$ cat src/rtl/spi_pkg.sv
// Shared types for the SPI slave front end: FSM state encoding, command codes,
// and the command/state legality rule used when SPI_SLAVE_CMD_CHECK_EN is defined.
package spi_pkg;

    typedef enum logic [2:0] {
        IDLE,
        CHK_CMD,
        WRITE,
        READ_ADD,
        READ_DATA
    } spi_state_e;

    localparam logic [1:0] CMD_WR_ADDR = 2'b00;
    localparam logic [1:0] CMD_WR_DATA = 2'b01;
    localparam logic [1:0] CMD_RD_ADDR = 2'b10;
    localparam logic [1:0] CMD_RD_DATA = 2'b11;

    // True when the command bits of a finished word belong to the state that received it.
    function automatic logic cmd_ok(input spi_state_e st, input logic [1:0] cmd);
        case (st)
            WRITE:     return (cmd == CMD_WR_ADDR) || (cmd == CMD_WR_DATA);
            READ_ADD:  return cmd == CMD_RD_ADDR;
            READ_DATA: return cmd == CMD_RD_DATA;
            default:   return 1'b0;
        endcase
    endfunction

endpackage

$ cat src/rtl/spi_tx_shifter.sv
// MISO serialiser: latches a RAM word on start and shifts it out MSB first,
// one bit per clock; busy covers the whole shift, MISO is 0 when idle.
module spi_tx_shifter #(
    parameter int W = 8
) (
    input  logic         clk,
    input  logic         rst,
    input  logic         clear,
    input  logic         start,
    input  logic [W-1:0] tx_data,
    output logic         busy,
    output logic         miso
);

    localparam int CW = $clog2(W + 1);

    logic [W-1:0]  data_q;
    logic [CW-1:0] cnt_q;

    always_ff @(posedge clk) begin
        if (rst || clear) begin
            data_q <= '0;
            cnt_q  <= '0;
        end else if (start) begin
            data_q <= tx_data;
            cnt_q  <= CW'(W);
        end else if (cnt_q != '0) begin
            data_q <= data_q << 1;
            cnt_q  <= cnt_q - CW'(1);
        end
    end

    assign busy = (cnt_q != '0);
    assign miso = busy & data_q[W-1];

endmodule

$ cat src/rtl/spi_slave_fsm.sv
// SPI slave front end for the RAM: deserialises command+payload words and
// serialises read data onto MISO. Optional macro: SPI_SLAVE_CMD_CHECK_EN.
module spi_slave_fsm
    import spi_pkg::*;
#(
    parameter  int MEM_DEPTH = 256,
    localparam int ADDR_SIZE = $clog2(MEM_DEPTH)
) (
    input  logic                 clk,
    input  logic                 rst,
    input  logic                 SS_n,
    input  logic                 MOSI,
    output logic                 MISO,
    output logic [ADDR_SIZE+1:0] rx_data,
    output logic                 rx_valid,
    input  logic [ADDR_SIZE-1:0] tx_data,
    input  logic                 tx_valid,
    output logic                 cmd_err,
    output spi_state_e           state_dbg
);

    localparam int N     = ADDR_SIZE + 2;
    localparam int CNT_W = $clog2(N + 1);

    spi_state_e       state_q, state_d;
    logic [CNT_W-1:0] bit_cnt_q, bit_cnt_d;
    logic [N-2:0]     shreg_q, shreg_d;
    logic             word_done_q, word_done_d;
    logic             tx_started_q, tx_started_d;
    logic             addr_rcvd_q, addr_rcvd_d;
    logic [N-1:0]     rx_data_q, rx_data_d;
    logic             rx_valid_q, rx_valid_d;
    logic             cmd_err_q, cmd_err_d;
    logic             tx_start, tx_clear, tx_busy;
    logic [N-1:0]     word;
    logic             word_ok;

    assign word = {shreg_q, MOSI};

`ifdef SPI_SLAVE_CMD_CHECK_EN
    assign word_ok = cmd_ok(state_q, word[N-1:N-2]);
`else
    assign word_ok = 1'b1;
`endif

    always_ff @(posedge clk) begin
        if (rst) begin
            state_q      <= IDLE;
            bit_cnt_q    <= '0;
            shreg_q      <= '0;
            word_done_q  <= 1'b0;
            tx_started_q <= 1'b0;
            addr_rcvd_q  <= 1'b0;
            rx_data_q    <= '0;
            rx_valid_q   <= 1'b0;
            cmd_err_q    <= 1'b0;
        end else begin
            state_q      <= state_d;
            bit_cnt_q    <= bit_cnt_d;
            shreg_q      <= shreg_d;
            word_done_q  <= word_done_d;
            tx_started_q <= tx_started_d;
            addr_rcvd_q  <= addr_rcvd_d;
            rx_data_q    <= rx_data_d;
            rx_valid_q   <= rx_valid_d;
            cmd_err_q    <= cmd_err_d;
        end
    end

    always_comb begin
        state_d      = state_q;
        bit_cnt_d    = bit_cnt_q;
        shreg_d      = shreg_q;
        word_done_d  = word_done_q;
        tx_started_d = tx_started_q;
        addr_rcvd_d  = addr_rcvd_q;
        rx_data_d    = rx_data_q;
        rx_valid_d   = 1'b0;
        cmd_err_d    = 1'b0;
        tx_start     = 1'b0;
        tx_clear     = 1'b0;

        // Deselect ends any frame: partial words and MISO shifts are dropped, addr_rcvd survives.
        if ((state_q != IDLE) && SS_n) begin
            state_d      = IDLE;
            bit_cnt_d    = '0;
            shreg_d      = '0;
            word_done_d  = 1'b0;
            tx_started_d = 1'b0;
            tx_clear     = 1'b1;
        end else begin
            case (state_q)
                IDLE: begin
                    if (!SS_n) state_d = CHK_CMD;
                end
                CHK_CMD: begin
                    if (!MOSI)            state_d = WRITE;
                    else if (addr_rcvd_q) state_d = READ_DATA;
                    else                  state_d = READ_ADD;
                end
                WRITE, READ_ADD, READ_DATA: begin
                    if (!word_done_q) begin
                        shreg_d = {shreg_q[N-3:0], MOSI};
                        if (bit_cnt_q == CNT_W'(N - 1)) begin
                            word_done_d = 1'b1;
                            bit_cnt_d   = '0;
                            rx_data_d   = word;
                            if (word_ok) begin
                                rx_valid_d = 1'b1;
                                if (state_q == READ_ADD)  addr_rcvd_d = 1'b1;
                                if (state_q == READ_DATA) addr_rcvd_d = 1'b0;
                            end else begin
                                // A rejected read-data word never waits for RAM data.
                                cmd_err_d    = 1'b1;
                                tx_started_d = 1'b1;
                            end
                        end else begin
                            bit_cnt_d = bit_cnt_q + CNT_W'(1);
                        end
                    end else if ((state_q == READ_DATA) && !tx_started_q && !tx_busy && tx_valid) begin
                        tx_start     = 1'b1;
                        tx_started_d = 1'b1;
                    end
                end
                default: state_d = IDLE;
            endcase
        end
    end

    spi_tx_shifter #(.W(ADDR_SIZE)) u_tx (
        .clk     (clk),
        .rst     (rst),
        .clear   (tx_clear),
        .start   (tx_start),
        .tx_data (tx_data),
        .busy    (tx_busy),
        .miso    (MISO)
    );

    assign rx_data   = rx_data_q;
    assign rx_valid  = rx_valid_q;
    assign cmd_err   = cmd_err_q;
    assign state_dbg = state_q;

endmodule

$ cat config.mk
export PLATFORM = ihp-sg13g2
export DESIGN_NAME = spi_slave_fsm
export DESIGN_NICKNAME = d
export VERILOG_FILES = /design/src/rtl/spi_pkg.sv /design/src/rtl/spi_tx_shifter.sv /design/src/rtl/spi_slave_fsm.sv
export SDC_FILE = /design/constraint.sdc
export NUM_CORES = 1
export LEC_CHECK = 0
export ABC_CLOCK_PERIOD_IN_PS = 2610
export CAP_MARGIN = 15
export CELL_PAD_IN_SITES_DETAIL_PLACEMENT = 0
export CELL_PAD_IN_SITES_GLOBAL_PLACEMENT = 1
export CORE_ASPECT_RATIO = 0.7
export CORE_MARGIN = 24
export CORE_UTILIZATION = 54
export CTS_CLUSTER_SIZE = 8
export DETAILED_ROUTE_END_ITERATION = 7
export DONT_BUFFER_PORTS = 1
export PLACE_DENSITY_LB_ADDON = 0.1
export SLEW_MARGIN = 20
export SYNTH_ARGS = -nofsm -noshare
export SYNTH_HDL_FRONTEND = slang
export SYNTH_HIERARCHICAL = 1
export SYNTH_SLANG_ARGS = --single-unit
$ cat constraint.sdc
create_clock -name clk -period 2.61 [get_ports clk]
set_clock_uncertainty 0.15 [all_clocks]
set_input_delay 0.3915 -clock clk [delete_from_list [all_inputs] [get_ports clk]]
set_output_delay 0.3915 -clock clk [all_outputs]
set_load 0.02 [all_outputs]
# Word level (Yosys, flattened, before mapping)
# Index checks and enable logic that the tools add are counted.
# classes
n_addsub	2
n_mul	0
div_mod_pow	0
order_cmp	0
n_eq_ne	6
shift	0
n_mux	20
bitwise_logic	4
reduce_logical	21
# op_table
cell	n
2-to-1 mux 8 bit	2
2-to-1 mux 4 bit	3
2-to-1 mux 1 bit	11
2-to-1 mux 3 bit	3
case mux 3 bit (3 select lines)	1
equality test 3 x 2 -> 1 bit (second input constant)	2
AND reduction 5 bit	1
adder 4 x 1 -> 4 bit (second input constant)	1
equality test 4 bit (second input constant)	1
logical AND 1 bit	4
AND reduction 2 bit	2
AND reduction 4 bit	1
nonzero test 2 bit	2
nonzero test 4 bit	1
OR reduction 2 bit	2
OR reduction 4 bit	1
subtractor 4 x 1 -> 4 bit (second input constant)	1
equality test 3 x 1 -> 1 bit (second input constant)	1
equality test 3 bit (second input constant)	1
logical NOT 3 bit	1
NOT 1 bit	3
AND reduction 3 bit	1
nonzero test 3 bit	1
OR reduction 3 bit	1
4 further kinds	5
# word_totals
regBits	42
latchBits	0
ram_bits	0
romBits	0
input_bits	13
out_inout_bits	16
word_cells	64
memories	0

# Depth between registers and ports, before layout
# Gate-level depths: netlist of run 1.
# logic_depth
word_depth	9
depth_mapped	8
ltp_nobuf	8

# Modules after synthesis
# Netlist of run 1, hierarchy kept.
# modules_own_cells
module	instances	cells_per_inst	area_per_inst_um2	seq_area_each_um2
spi_slave_fsm	1	140	2540.1	1469.7
spi_tx_shifter	1	63	1183.0	587.9

# Worst setup path before layout of run 1
# No wires, ideal clock.
# synth_timing
path_kind	flip-flop to flip-flop
start	register u_tx.cnt_q[0]
end	register u_tx.data_q[1]
setup_ns	0.135
arrival_time_ns	1.356
t_required_ns	2.325
path_slack_ns	0.969
stages_incl_launch_ff	9
n_path_buf	1
synth_period_minus_slack_ns	1.641
cell_sequence	dfrbpq_1 > nor4_2 > inv_2 > nor2b_1 > nand4_1 > nor3_1 > buf_1 > nor3_1 > nor4_2
# synth_between
elab_chain_len	9
elab_cells_between_ends	10
classes_between	mux (5); reduce/logical (5)
# synth_lines
element	line	source
from (decl)	spi_tx_shifter.sv:18	logic [CW-1:0] cnt_q;
from (signal assigned)	spi_tx_shifter.sv:26	cnt_q <= CW'(W);
from (signal assigned)	spi_tx_shifter.sv:29	cnt_q <= cnt_q - CW'(1);
nonzero test 4 bit *	spi_tx_shifter.sv:33	assign busy = (cnt_q != '0);
named net tx_busy	spi_slave_fsm.sv:34	logic tx_start, tx_clear, tx_busy;
logical NOT 1 bit *	spi_slave_fsm.sv:120	end else if ((state_q == READ_DATA) && !tx_started_q && !tx_busy && tx_valid) begin
logical AND 1 bit * (2 in a row)	spi_slave_fsm.sv:120	
2-to-1 mux 1 bit *	spi_slave_fsm.sv:120	
2-to-1 mux 1 bit *	spi_slave_fsm.sv:102	if (!word_done_q) begin
2-to-1 mux 1 bit *	spi_slave_fsm.sv:92	case (state_q)
2-to-1 mux 1 bit *	spi_slave_fsm.sv:84	if ((state_q != IDLE) && SS_n) begin
named net tx_start	spi_slave_fsm.sv:34	
2-to-1 mux 8 bit / nonzero test 2 bit (equally long branches)	-	
to (signal assigned)	spi_tx_shifter.sv:25	data_q <= tx_data;
to (signal assigned)	spi_tx_shifter.sv:28	data_q <= data_q << 1;
to (decl)	spi_tx_shifter.sv:17	logic [W-1:0] data_q;
# Mark *: on every way through the listed nets, which the timed path passes. The rest lies on a longest branch.
# A chain may end at the register's enable or synchronous reset.

# Worst setup path in the final report of run 1
# Same ends and word-level chain as after synthesis.

==> reports/metrics.cfg, run 1 <==
[clock_network]
clockBufferDepth=2
cts.clk_slew.worst_paths_ns=0.05
hold_buffers=0
cts-root-buf=buf_4
cts.repair.resized=0
postCtsSetupRepairBufs=0
clock_sinks=42
htree_num_levels=3
cts_buffers=9
clk_latency_ns=0.23
cts_tree=done

[sta]
tightest_slew_ns=0.347
hold_viol=0
fanout_violations=0
max_slew_margin=0.861
report.final.slew_viol_count=0
setup_tns_ns=0
setup_viol=0
fin_ws_ns=0.624
finalCritPeriodShare=0.761
rsz0062_at_grt=false
final.min_clock_period_ns=1.99
max_freq_mhz=503

[routing]
dr_total_vias=1454
vias_per_cell=5.55
wl_metal3_um=2750
drc=0
drt-total-wl_um=6030
antenna_left=0
firstDrtPassIters=4
wire_per_inst_um=23.0
dr_wl_metal4_um=84
routedLengthmetal2_um=3190
drtIter0Drc=52

[placed_design]
place_hpwl_um=4610
portBuffers=0
place_ws_ns=0.695
dp_cells=247
placed_cell_area_mm2=0.00400
gp_congestion=0.504

[min_path]
holdPathEnd=rx_data[4]$_SDFFE_PP0P_
worstHoldStart=rst
min_path_cells=1
hold_path_class=in2reg

[pwr]
peakVddDrop_mv=3.48
swShare=0.151
clkPwrFrac=0.236
intPower_mw=1.02
power_frac_comb=0.033
powerDensity_mw_per_mm2=288
switching_power_mw=0.181
leakagePower_nw=153
seq_power_share=0.731

[floorplan]
fp.coreArea_mm2=0.00635
die-area_mm2=0.0173
tap_cells=0
num_rows=17
initial_core_util=0.586
ios=29
die_h_um=117
die_w_um=147

[run_status]
status=finished, final reports clean

[synthesis]
syn-cell-area_mm2=0.00372
ys_types=32
postSynthCellCount=203
synth.avg_cell_area_um2=18.3
ys_seq_elements=42
yosysWarnings=4
yosysSeqAreaShare=0.553

[final_layout]
area_growth_pct=11.7
fin_area_mm2=0.00416
postLayoutCoreUtil=0.655
final_cells=262
diodes=0
drive_gt1_frac=0.0840
layout_common_cells=dfrbpq_1 (42), tiehi (42), nor2b_1 (23)
n_fill_cell=310
fin_nets=271

[worst_setup_path]
criticalPathCategory=reg2reg
worstPathArrival_ns=1.93
cp-start-kind=register
worstPathRequired_ns=2.55
worstPathMaxFanout=8
crit_path_end_kind=register
worstReg2RegEnd=u_tx/data_q[1]$_SDFFE_PP0P_
ff2ff_setup_slack_ns=0.62
timing.rr.start=u_tx/cnt_q[0]$_SDFFE_PP0P_
rr_worst_depth=9

[global_route]
overflow=0
grt_max_degree=16
grt.total_usage=0.0514
grt_pass1_vias=1561
grt_pass1_wl_um=9710
antenna_found_initial=0

[run]
cap_violations=0

==> sequential cells by signal (all words and copies together), names as in the netlist <==
signal,count
u_tx/cnt_q,4
rx_data,10
addr_rcvd_q,1
rx_valid,1
bit_cnt_q,4
tx_started_q,1
word_done_q,1
shreg_q,9
state_dbg,3
u_tx/data_q,8
==> power by group through the flow <==
stage	clock, mW	sequential, mW	combinational [mW]
after floorplan	0	0.889	0.0300
after global placement	0	0.886	0.0375
after CTS	0.288	0.875	0.0388
after detailed placement	0	0.887	0.0384
final	0.282	0.875	0.0399
after global routing	0.320	0.874	0.0453
==> worst max path at each step <==
stage                                          start                           to  slack (ns)
after floorplan           u_tx/cnt_q[0]$_SDFFE_PP0P_  u_tx/data_q[1]$_SDFFE_PP0P_        0.97
after global placement    u_tx/cnt_q[0]$_SDFFE_PP0P_  u_tx/data_q[2]$_SDFFE_PP0P_        0.81
after detailed placement  u_tx/cnt_q[0]$_SDFFE_PP0P_  u_tx/data_q[1]$_SDFFE_PP0P_        0.69
after CTS                 u_tx/cnt_q[0]$_SDFFE_PP0P_  u_tx/data_q[1]$_SDFFE_PP0P_        0.65
after global routing      u_tx/cnt_q[0]$_SDFFE_PP0P_  u_tx/data_q[1]$_SDFFE_PP0P_        0.47
final                     u_tx/cnt_q[0]$_SDFFE_PP0P_  u_tx/data_q[1]$_SDFFE_PP0P_        0.62
==> through the flow <==
stage                     power (mW)  hold WS (ns)
after floorplan                0.919         0.120
after global placement         0.924         0.140
after detailed placement       0.925         0.145
after CTS                       1.20        0.0538
after global routing            1.24        0.0300
final                           1.20        0.0596
==> worst max-delay path, cell delays in order (launching register included) <==
cell and delay, ns:
dfrbpq_1 0.23, nor4_2 0.23, inv_2 0.06, nor2b_1 0.06
nand4_1 0.15, nor3_1 0.32, buf_1 0.23, buf_1 0.18
nor3_1 0.09, nor4_2 0.15
==> synthesized netlist by cell type <==
library cell,instances,share of area
buf_8,1,0.0063
inv_1,7,0.010
dfrbpq_1,42,0.55
xnor2_1,2,0.0078
nor4_1,3,0.0088
tiehi,2,0.0039
nand3_1,1,0.0024
nand2b_1,3,0.0073
or3_1,1,0.0034
nor2_2,1,0.0029
nand2_1,19,0.037
nor2_1,8,0.016
a22oi_1,2,0.0058
o21ai_1,6,0.015
or2_1,3,0.0073
a21oi_1,19,0.046
xor2_1,1,0.0039
or3_2,1,0.0039
nor3_1,20,0.049
nor3_2,1,0.0044
buf_4,4,0.016
and2_1,1,0.0024
nand4_1,2,0.0058
nor2b_2,1,0.0034
nor4_2,8,0.047
tielo,1,0.0019
mux2_1,11,0.054
buf_1,6,0.012
nor2b_1,23,0.056
nand3b_1,1,0.0034
or4_1,1,0.0039
inv_2,1,0.0019
==> routing by layer <==
layer   part of all wire  track usage
Metal5                 0            0
Metal4             0.014            0
Metal3              0.46       0.0822
Metal2              0.53        0.129
==> kinds of logic after synthesis <==
kind of cell              share of synthesized area
other                                       0.00585
buffers and inverters                        0.0458
xor gates and xnor gates                     0.0117
DFF                                           0.553
and+or+nand+nor                               0.264
AOI/OAI and AO/OA                            0.0667
muxes                                        0.0536
==> cell type report <==
cell class                 instances  area, µm²  area share
clock inverter                     6       32.7     0.00785
inverter                           8       45.4      0.0109
tie                               43        312      0.0750
timing repair buffer              15        109      0.0262
multi-input combinational        139       1470       0.354
clock buffer                       9        131      0.0314
sequential                        42       2060       0.495
(Power assumes the default switching activity.)
==> inputs of run 2 (changes only) <==
- ABC_CLOCK_PERIOD_IN_PS: 2610 -> 1800
- CORE_UTILIZATION: 54 -> 45
- clock period: 2.61 -> 1.8 ns (I/O delays scaled with it)
==> run 2 against run 1 <==
Effect of this change:
- sequential share of layout area decreased by 1.2 points
- fmax increased by 25%
- die area increased by 12%
- non-clock buffer count increased by 7
- clock-buffer cell count unchanged
- global-route usage decreased by 0.53 points
- final cell count increased by 2.7%
- sequential cell count unchanged
==> reports/metrics.cfg, run 2 (synthesis gave the netlist of run 1 again) <==
[routing]
wire_per_inst_um=23.1  ; was 23.0 µm
routedLengthmetal2_um=3170  ; was 3190 µm
drc=0  ; unchanged
wl_metal3_um=2980  ; was 2750 µm
drtIter0Drc=70  ; was 52
vias_per_cell=5.42  ; was 5.55
antenna_left=0  ; unchanged
firstDrtPassIters=4  ; unchanged
drt-total-wl_um=6210  ; was 6030 µm
dr_wl_metal4_um=57  ; was 84 µm
dr_total_vias=1458  ; was 1,454

[final_layout]
multi_input_area_mm2=0.00148  ; was 0.00147 mm²
fin_nets=278  ; was 271
postLayoutCoreUtil=0.547  ; was 0.655
layout_common_cells=dfrbpq_1 (42), tiehi (42), nor2b_1 (23)  ; unchanged
drive_gt1_frac=0.0892  ; was 0.0840
final-seq-area_mm2=0.00206  ; unchanged
area_growth_pct=14.5  ; was 11.7%
largest_reg_flops=10  ; unchanged
n_fill_cell=415  ; was 310
diodes=0  ; unchanged

[global_route]
grt_pass1_vias=1539  ; was 1,561
grt_pass1_wl_um=9920  ; was 9710 µm
antenna_found_initial=0  ; unchanged
grt_max_degree=14  ; was 16
grt.total_usage=0.0461  ; was 0.0514
overflow=0  ; unchanged

[worst_setup_path]
cp-start-kind=register  ; unchanged
critPathSlowestCell=dfrbpq_1  ; was nor3_1
cpPeakStageDelay_ns=0.24  ; was 0.32 ns
rr_worst_depth=8  ; was 9
worstPathMaxFanout=8  ; unchanged
startpoint=u_tx/cnt_q[0]$_SDFFE_PP0P_  ; unchanged
endpoint=u_tx/data_q[4]$_SDFFE_PP0P_  ; was u_tx/data_q[1]$_SDFFE_PP0P_
worstPathArrival_ns=1.54  ; was 1.93 ns
path_cells=nor4_2 -> inv_2 -> nor2b_1 -> nand4_1 -> nor3_2 -> buf_1 -> nor3_1 -> nor4_2  ; was nor4_2 -> inv_2 -> nor2b_1 -> nand4_1 -> nor3_1 -> buf_1 -> buf_1 -> nor3_1 -> nor4_2
ff2ff_setup_slack_ns=0.21  ; was 0.62 ns
timing.rr.start=u_tx/cnt_q[0]$_SDFFE_PP0P_  ; unchanged
worstPathRequired_ns=1.75  ; was 2.55 ns
cp_common_cell=nor4_2
criticalPathCategory=reg2reg  ; unchanged
crit_path_end_kind=register  ; unchanged
worstReg2RegEnd=u_tx/data_q[4]$_SDFFE_PP0P_  ; was u_tx/data_q[1]$_SDFFE_PP0P_

[pwr]
power_frac_comb=0.037  ; was 0.033
leakagePower_nw=241  ; was 153 nW
power_mw=1.75  ; was 1.20 mW
clkPwrFrac=0.236  ; about the same
swShare=0.154  ; was 0.151
switching_power_mw=0.269  ; was 0.181 mW
peakVddDrop_mv=3.18  ; was 3.48 mV
powerDensity_mw_per_mm2=410  ; was 288 mW/mm²
intPower_mw=1.48  ; was 1.02 mW
seq_power_share=0.727  ; was 0.731

[placed_design]
portBuffers=0  ; unchanged
gp_congestion=0.476  ; was 0.504
place_hpwl_um=4810  ; was 4610 µm

[clock_network]
clk_latency_ns=0.23  ; about the same
cts_buffers=9  ; unchanged
clockBufferDepth=2  ; unchanged
postCtsSetupRepairBufs=0  ; unchanged
htree_num_levels=3  ; unchanged
cts.clk_slew.worst_paths_ns=0.05  ; about the same
clock_sinks=42  ; unchanged
cts-root-buf=buf_4  ; unchanged
cts_tree=done  ; unchanged

[sta]
hold_viol=0  ; unchanged
rsz0062_at_grt=false  ; unchanged
max_freq_mhz=629  ; was 503 MHz
setup_viol=0  ; unchanged
report.final.slew_viol_count=0  ; unchanged
setup_tns_ns=0  ; unchanged
finalCritPeriodShare=0.884  ; was 0.761
tightest_slew_ns=0.270  ; was 0.347 ns
max_slew_margin=0.892  ; was 0.861
final.min_clock_period_ns=1.59  ; was 1.99 ns
fanout_violations=0  ; unchanged

[floorplan]
fp.coreArea_mm2=0.00779  ; was 0.00635 mm²
tap_cells=0  ; unchanged
die-area_mm2=0.0194  ; was 0.0173 mm²
die_h_um=124  ; was 117 µm
die_w_um=157  ; was 147 µm
num_rows=19  ; was 17
initial_core_util=0.478  ; was 0.586
ios=29  ; unchanged

[run]
cap_violations=0  ; unchanged

[run_status]
status=finished, final reports clean  ; unchanged

[min_path]
hold_path_class=in2reg  ; unchanged

==> run 2: changes by cell type in the layout (fill, tap and decap cells not counted) <==
cell / change
buf_1: +3
buf_8: +1
dlygate4sd3_1: +3
nor3_1: -1
nor3_2: +1
==> run 2: worst min path at each step <==
| stage | startpoint | endpoint | slack, ns | cells after the start |
|---|---|---|---|---|
| final | tx_data[4] | u_tx/data_q[4]$_SDFFE_PP0P_ | 0.02 | 2 |
| after global routing | tx_data[3] | u_tx/data_q[3]$_SDFFE_PP0P_ | 0.0005 | 2 |
| after CTS | tx_data[6] | u_tx/data_q[6]$_SDFFE_PP0P_ | 0.01 | 2 |
| after detailed placement | shreg_q[8]$_SDFFE_PP0P_ | shreg_q[8]$_SDFFE_PP0P_ | 0.14 | 2 |
| after global placement | shreg_q[8]$_SDFFE_PP0P_ | shreg_q[8]$_SDFFE_PP0P_ | 0.14 | 2 |
| after floorplan | tx_started_q$_SDFFE_PP0P_ | tx_started_q$_SDFFE_PP0P_ | 0.12 | 2 |
==> run 2: what timing repair did <==
item / CTS / global route
hold buffers: 3 / 0
hold endpoints to repair: 14 / 0
resized for setup: 0 / 1
endpoints found under the setup margin: 0 / 4
==> run 2: layer usage <==
| metal | vias to the layer above | GRT usage | share of wire |
|---|---|---|---|
| Metal1 | 812 | - | - |
| Metal2 | 628 | 0.103 | 0.51 |
| Metal3 | 18 | 0.0830 | 0.48 |
| Metal4 | 0 | 0 | 0.0092 |
| Metal5 | - | 0 | 0 |
==> run 2: area by class of cell <==
type | count | share of cell area
Clock buffer | 9 | 0.0307
Clock inverter | 6 | 0.00766
Tie cell | 43 | 0.0732
Multi-Input combinational cell | 139 | 0.347
Inverter | 8 | 0.0106
Timing Repair Buffer | 22 | 0.0477
Sequential cell | 42 | 0.483
==> run 2: worst max-delay path, delay by kind of cell (launching register included) <==
kind                   cells  cell delay [ns]
and+or+nand+nor            6             0.81
buffers and inverters      2             0.25
DFF                        1             0.24
==> run 2: power groups by stage <==
stage | clock [mW] | combinational [mW] | sequential [mW]
after detailed placement | 0 | 0.0556 | 1.29
after CTS | 0.422 | 0.0628 | 1.27
after floorplan | 0 | 0.0434 | 1.29
final | 0.413 | 0.0648 | 1.27
after global placement | 0 | 0.0545 | 1.29
after global routing | 0.461 | 0.0741 | 1.27
==> run 2: per-stage QoR <==
step / instance area [µm²] / hold slack, ns / cells / setup slack [ns]
6_report: 4260 / 0.0219 / 269 / 0.209
5_1_grt: 4260 / 0.000516 / 269 / 0.0887
4_1_cts: 4240 / 0.0132 / 267 / 0.108
3_5_place_dp: 4030 / 0.141 / 249 / 0.133
3_3_place_gp: 4030 / 0.139 / 249 / 0.198
2_1_floorplan: 4010 / 0.120 / 243 / 0.159
==> inputs of run 3 (changes only) <==
- CORE_UTILIZATION: 45 -> 40
- PLACE_DENSITY: not set -> 0.75
- PLACE_DENSITY_LB_ADDON: 0.1 -> not set
==> run 3 against run 2 <==
Effect of this change:
- clock-buffer cell count stayed put
- non-clock buffer count is 2 higher
- via count is 1.6% higher
- register-to-register slack worse by 0.07 ns
- hold slack hardly changed
- critical path type unchanged
- largest power group unchanged
==> reports/metrics.cfg, run 3 (synthesis gave the netlist of run 1 again) <==
[run_status]
status=finished, final reports clean  ; unchanged

[floorplan]
num_rows=20  ; was 19
die_h_um=129  ; was 124 µm
initial_core_util=0.428  ; was 0.478
ios=29  ; unchanged
die-area_mm2=0.0210  ; was 0.0194 mm²
fp.coreArea_mm2=0.00871  ; was 0.00779 mm²
tap_cells=0  ; unchanged
die_w_um=163  ; was 157 µm

[global_route]
grt.total_usage=0.0434  ; was 0.0461
grt_pass1_wl_um=9740  ; was 9920 µm
grt_pass1_vias=1561  ; was 1,539
overflow=0  ; unchanged
antenna_found_initial=0  ; unchanged
grt_max_degree=14  ; unchanged

[clock_network]
htree_num_levels=3  ; unchanged
cts_buffers=9  ; unchanged
clk_latency_ns=0.23  ; about the same
postCtsSetupRepairBufs=0  ; unchanged
cts.clk_slew.worst_paths_ns=0.04  ; was 0.05 ns
cts_tree=done  ; unchanged
clockBufferDepth=2  ; unchanged
cts-root-buf=buf_4  ; unchanged
cts.repair.resized=0  ; unchanged
clock_sinks=42  ; unchanged

[sta]
report.final.slew_viol_count=0  ; unchanged
rsz0062_at_grt=false  ; unchanged
whs_ns=0.0221  ; was 0.0219 ns
max_slew_margin=0.867  ; was 0.892
finalCritPeriodShare=0.921  ; was 0.884
fanout_violations=0  ; unchanged
hold_viol=0  ; unchanged
setup_tns_ns=0  ; unchanged
max_freq_mhz=603  ; was 629 MHz
tightest_slew_ns=0.333  ; was 0.270 ns
final.min_clock_period_ns=1.66  ; was 1.59 ns
setup_viol=0  ; unchanged

[worst_setup_path]
startpoint=u_tx/cnt_q[0]$_SDFFE_PP0P_  ; unchanged
worstPathArrival_ns=1.60  ; was 1.54 ns
worstPathMaxFanout=6  ; was 8
crit_path_end_kind=register  ; unchanged
worstPathRequired_ns=1.74  ; was 1.75 ns
timing.rr.start=u_tx/cnt_q[0]$_SDFFE_PP0P_  ; unchanged
cp-start-kind=register  ; unchanged
criticalPathCategory=reg2reg  ; unchanged

[pwr]
power_mw=1.74  ; was 1.75 mW
power_frac_comb=0.037  ; about the same
intPower_mw=1.48  ; about the same
powerDensity_mw_per_mm2=409  ; was 410 mW/mm²
peakVddDrop_mv=3.10  ; was 3.18 mV
leakagePower_nw=295  ; was 241 nW
clkPwrFrac=0.233  ; was 0.236
swShare=0.151  ; was 0.154
switching_power_mw=0.262  ; was 0.269 mW
seq_power_share=0.730  ; was 0.727

[run]
cap_violations=0  ; unchanged

[placed_design]
dp_cells=251  ; was 249
portBuffers=0  ; unchanged
gp_congestion=0.514  ; was 0.476
place_hpwl_um=4730  ; was 4810 µm

[routing]
wire_per_inst_um=23.0  ; was 23.1 µm
drt-total-wl_um=6240  ; was 6210 µm
antenna_left=0  ; unchanged
dr_total_vias=1482  ; was 1,458
drtIter0Drc=37  ; was 70
drc=0  ; unchanged
firstDrtPassIters=4  ; unchanged
vias_per_cell=5.47  ; was 5.42

[final_layout]
diodes=0  ; unchanged
n_fill_cell=494  ; was 415
fin_nets=280  ; was 278
postLayoutCoreUtil=0.489  ; was 0.547
area_growth_pct=14.3  ; was 14.5%
final_cells=271  ; was 269
drive_gt1_frac=0.0849  ; was 0.0892
largest_reg_flops=10  ; unchanged
layout_common_cells=dfrbpq_1 (42), tiehi (42), nor2b_1 (23)  ; unchanged

[min_path]
hold_path_class=in2reg  ; unchanged
worstHoldStart=tx_data[7]  ; was tx_data[4]

==> run 3: cell types whose count changed in the layout (fill, tap and decap cells not counted), sizes merged <==
cell,before,now
buf,28,30
==> run 3: metal layers <==
layer / wire length [µm] / part of all wire / vias to the layer above / global-route usage
Metal4: 86 / 0.014 / 0 / 0
Metal3: 3120 / 0.50 / 18 / 0.0793
Metal5: 0 / 0 / - / 0
Metal2: 3040 / 0.49 / 643 / 0.0957
Metal1: - / - / 821 / -
==> run 3: path summary, 6_finish.rpt <==
kind | end | slack [ns] | depth (start not counted)
setup reg to reg | u_tx/data_q[2]$_SDFFE_PP0P_ | 0.14 | 8
setup / recovery | u_tx/data_q[2]$_SDFFE_PP0P_ | 0.14 | 8
hold reg to reg | tx_started_q$_SDFFE_PP0P_ | 0.15 | 2
hold / removal | u_tx/data_q[7]$_SDFFE_PP0P_ | 0.02 | 2
==> run 3: area by class of cell <==
type	instances	area (µm²)	area share
multi-input cells	139	1470	0.346
repair buffers	24	203	0.0478
clock inverters	6	32.7	0.00768
tie cells	43	312	0.0733
inverters	8	45.4	0.0107
clock buffers	9	131	0.0307
flip-flops and latches	42	2060	0.484
==> run 3: power by group through the flow <==
stage | Sequential, mW | Clock (mW) | Combinational, mW
final | 1.27 | 0.406 | 0.0644
after global routing | 1.27 | 0.459 | 0.0724
after CTS | 1.27 | 0.420 | 0.0624
after detailed placement | 1.29 | 0 | 0.0549
after global placement | 1.29 | 0 | 0.0547
after floorplan | 1.29 | 0 | 0.0434
==> run 3: timing repair <==
action,CTS,global route
endpoints found under the setup margin,0,0
hold endpoints to repair,14,0
hold buffers,3,0
==> run 3: stage by stage <==
step	instance area, µm²	worst slack, ns
global placement	4030	0.259
CTS	4240	0.157
finish	4250	0.141
detailed placement	4030	0.178
floorplan	4010	0.159
global route	4250	0.00464
==> run 3: worst max-delay path: stages, from the launching register on <==
cell	delay (ns)
dfrbpq_1	0.23
nor4_2	0.17
inv_2	0.05
nor2b_1	0.06
nand4_1	0.15
nor3_1	0.31
buf_1	0.18
nor3_1	0.07
nor4_2	0.15
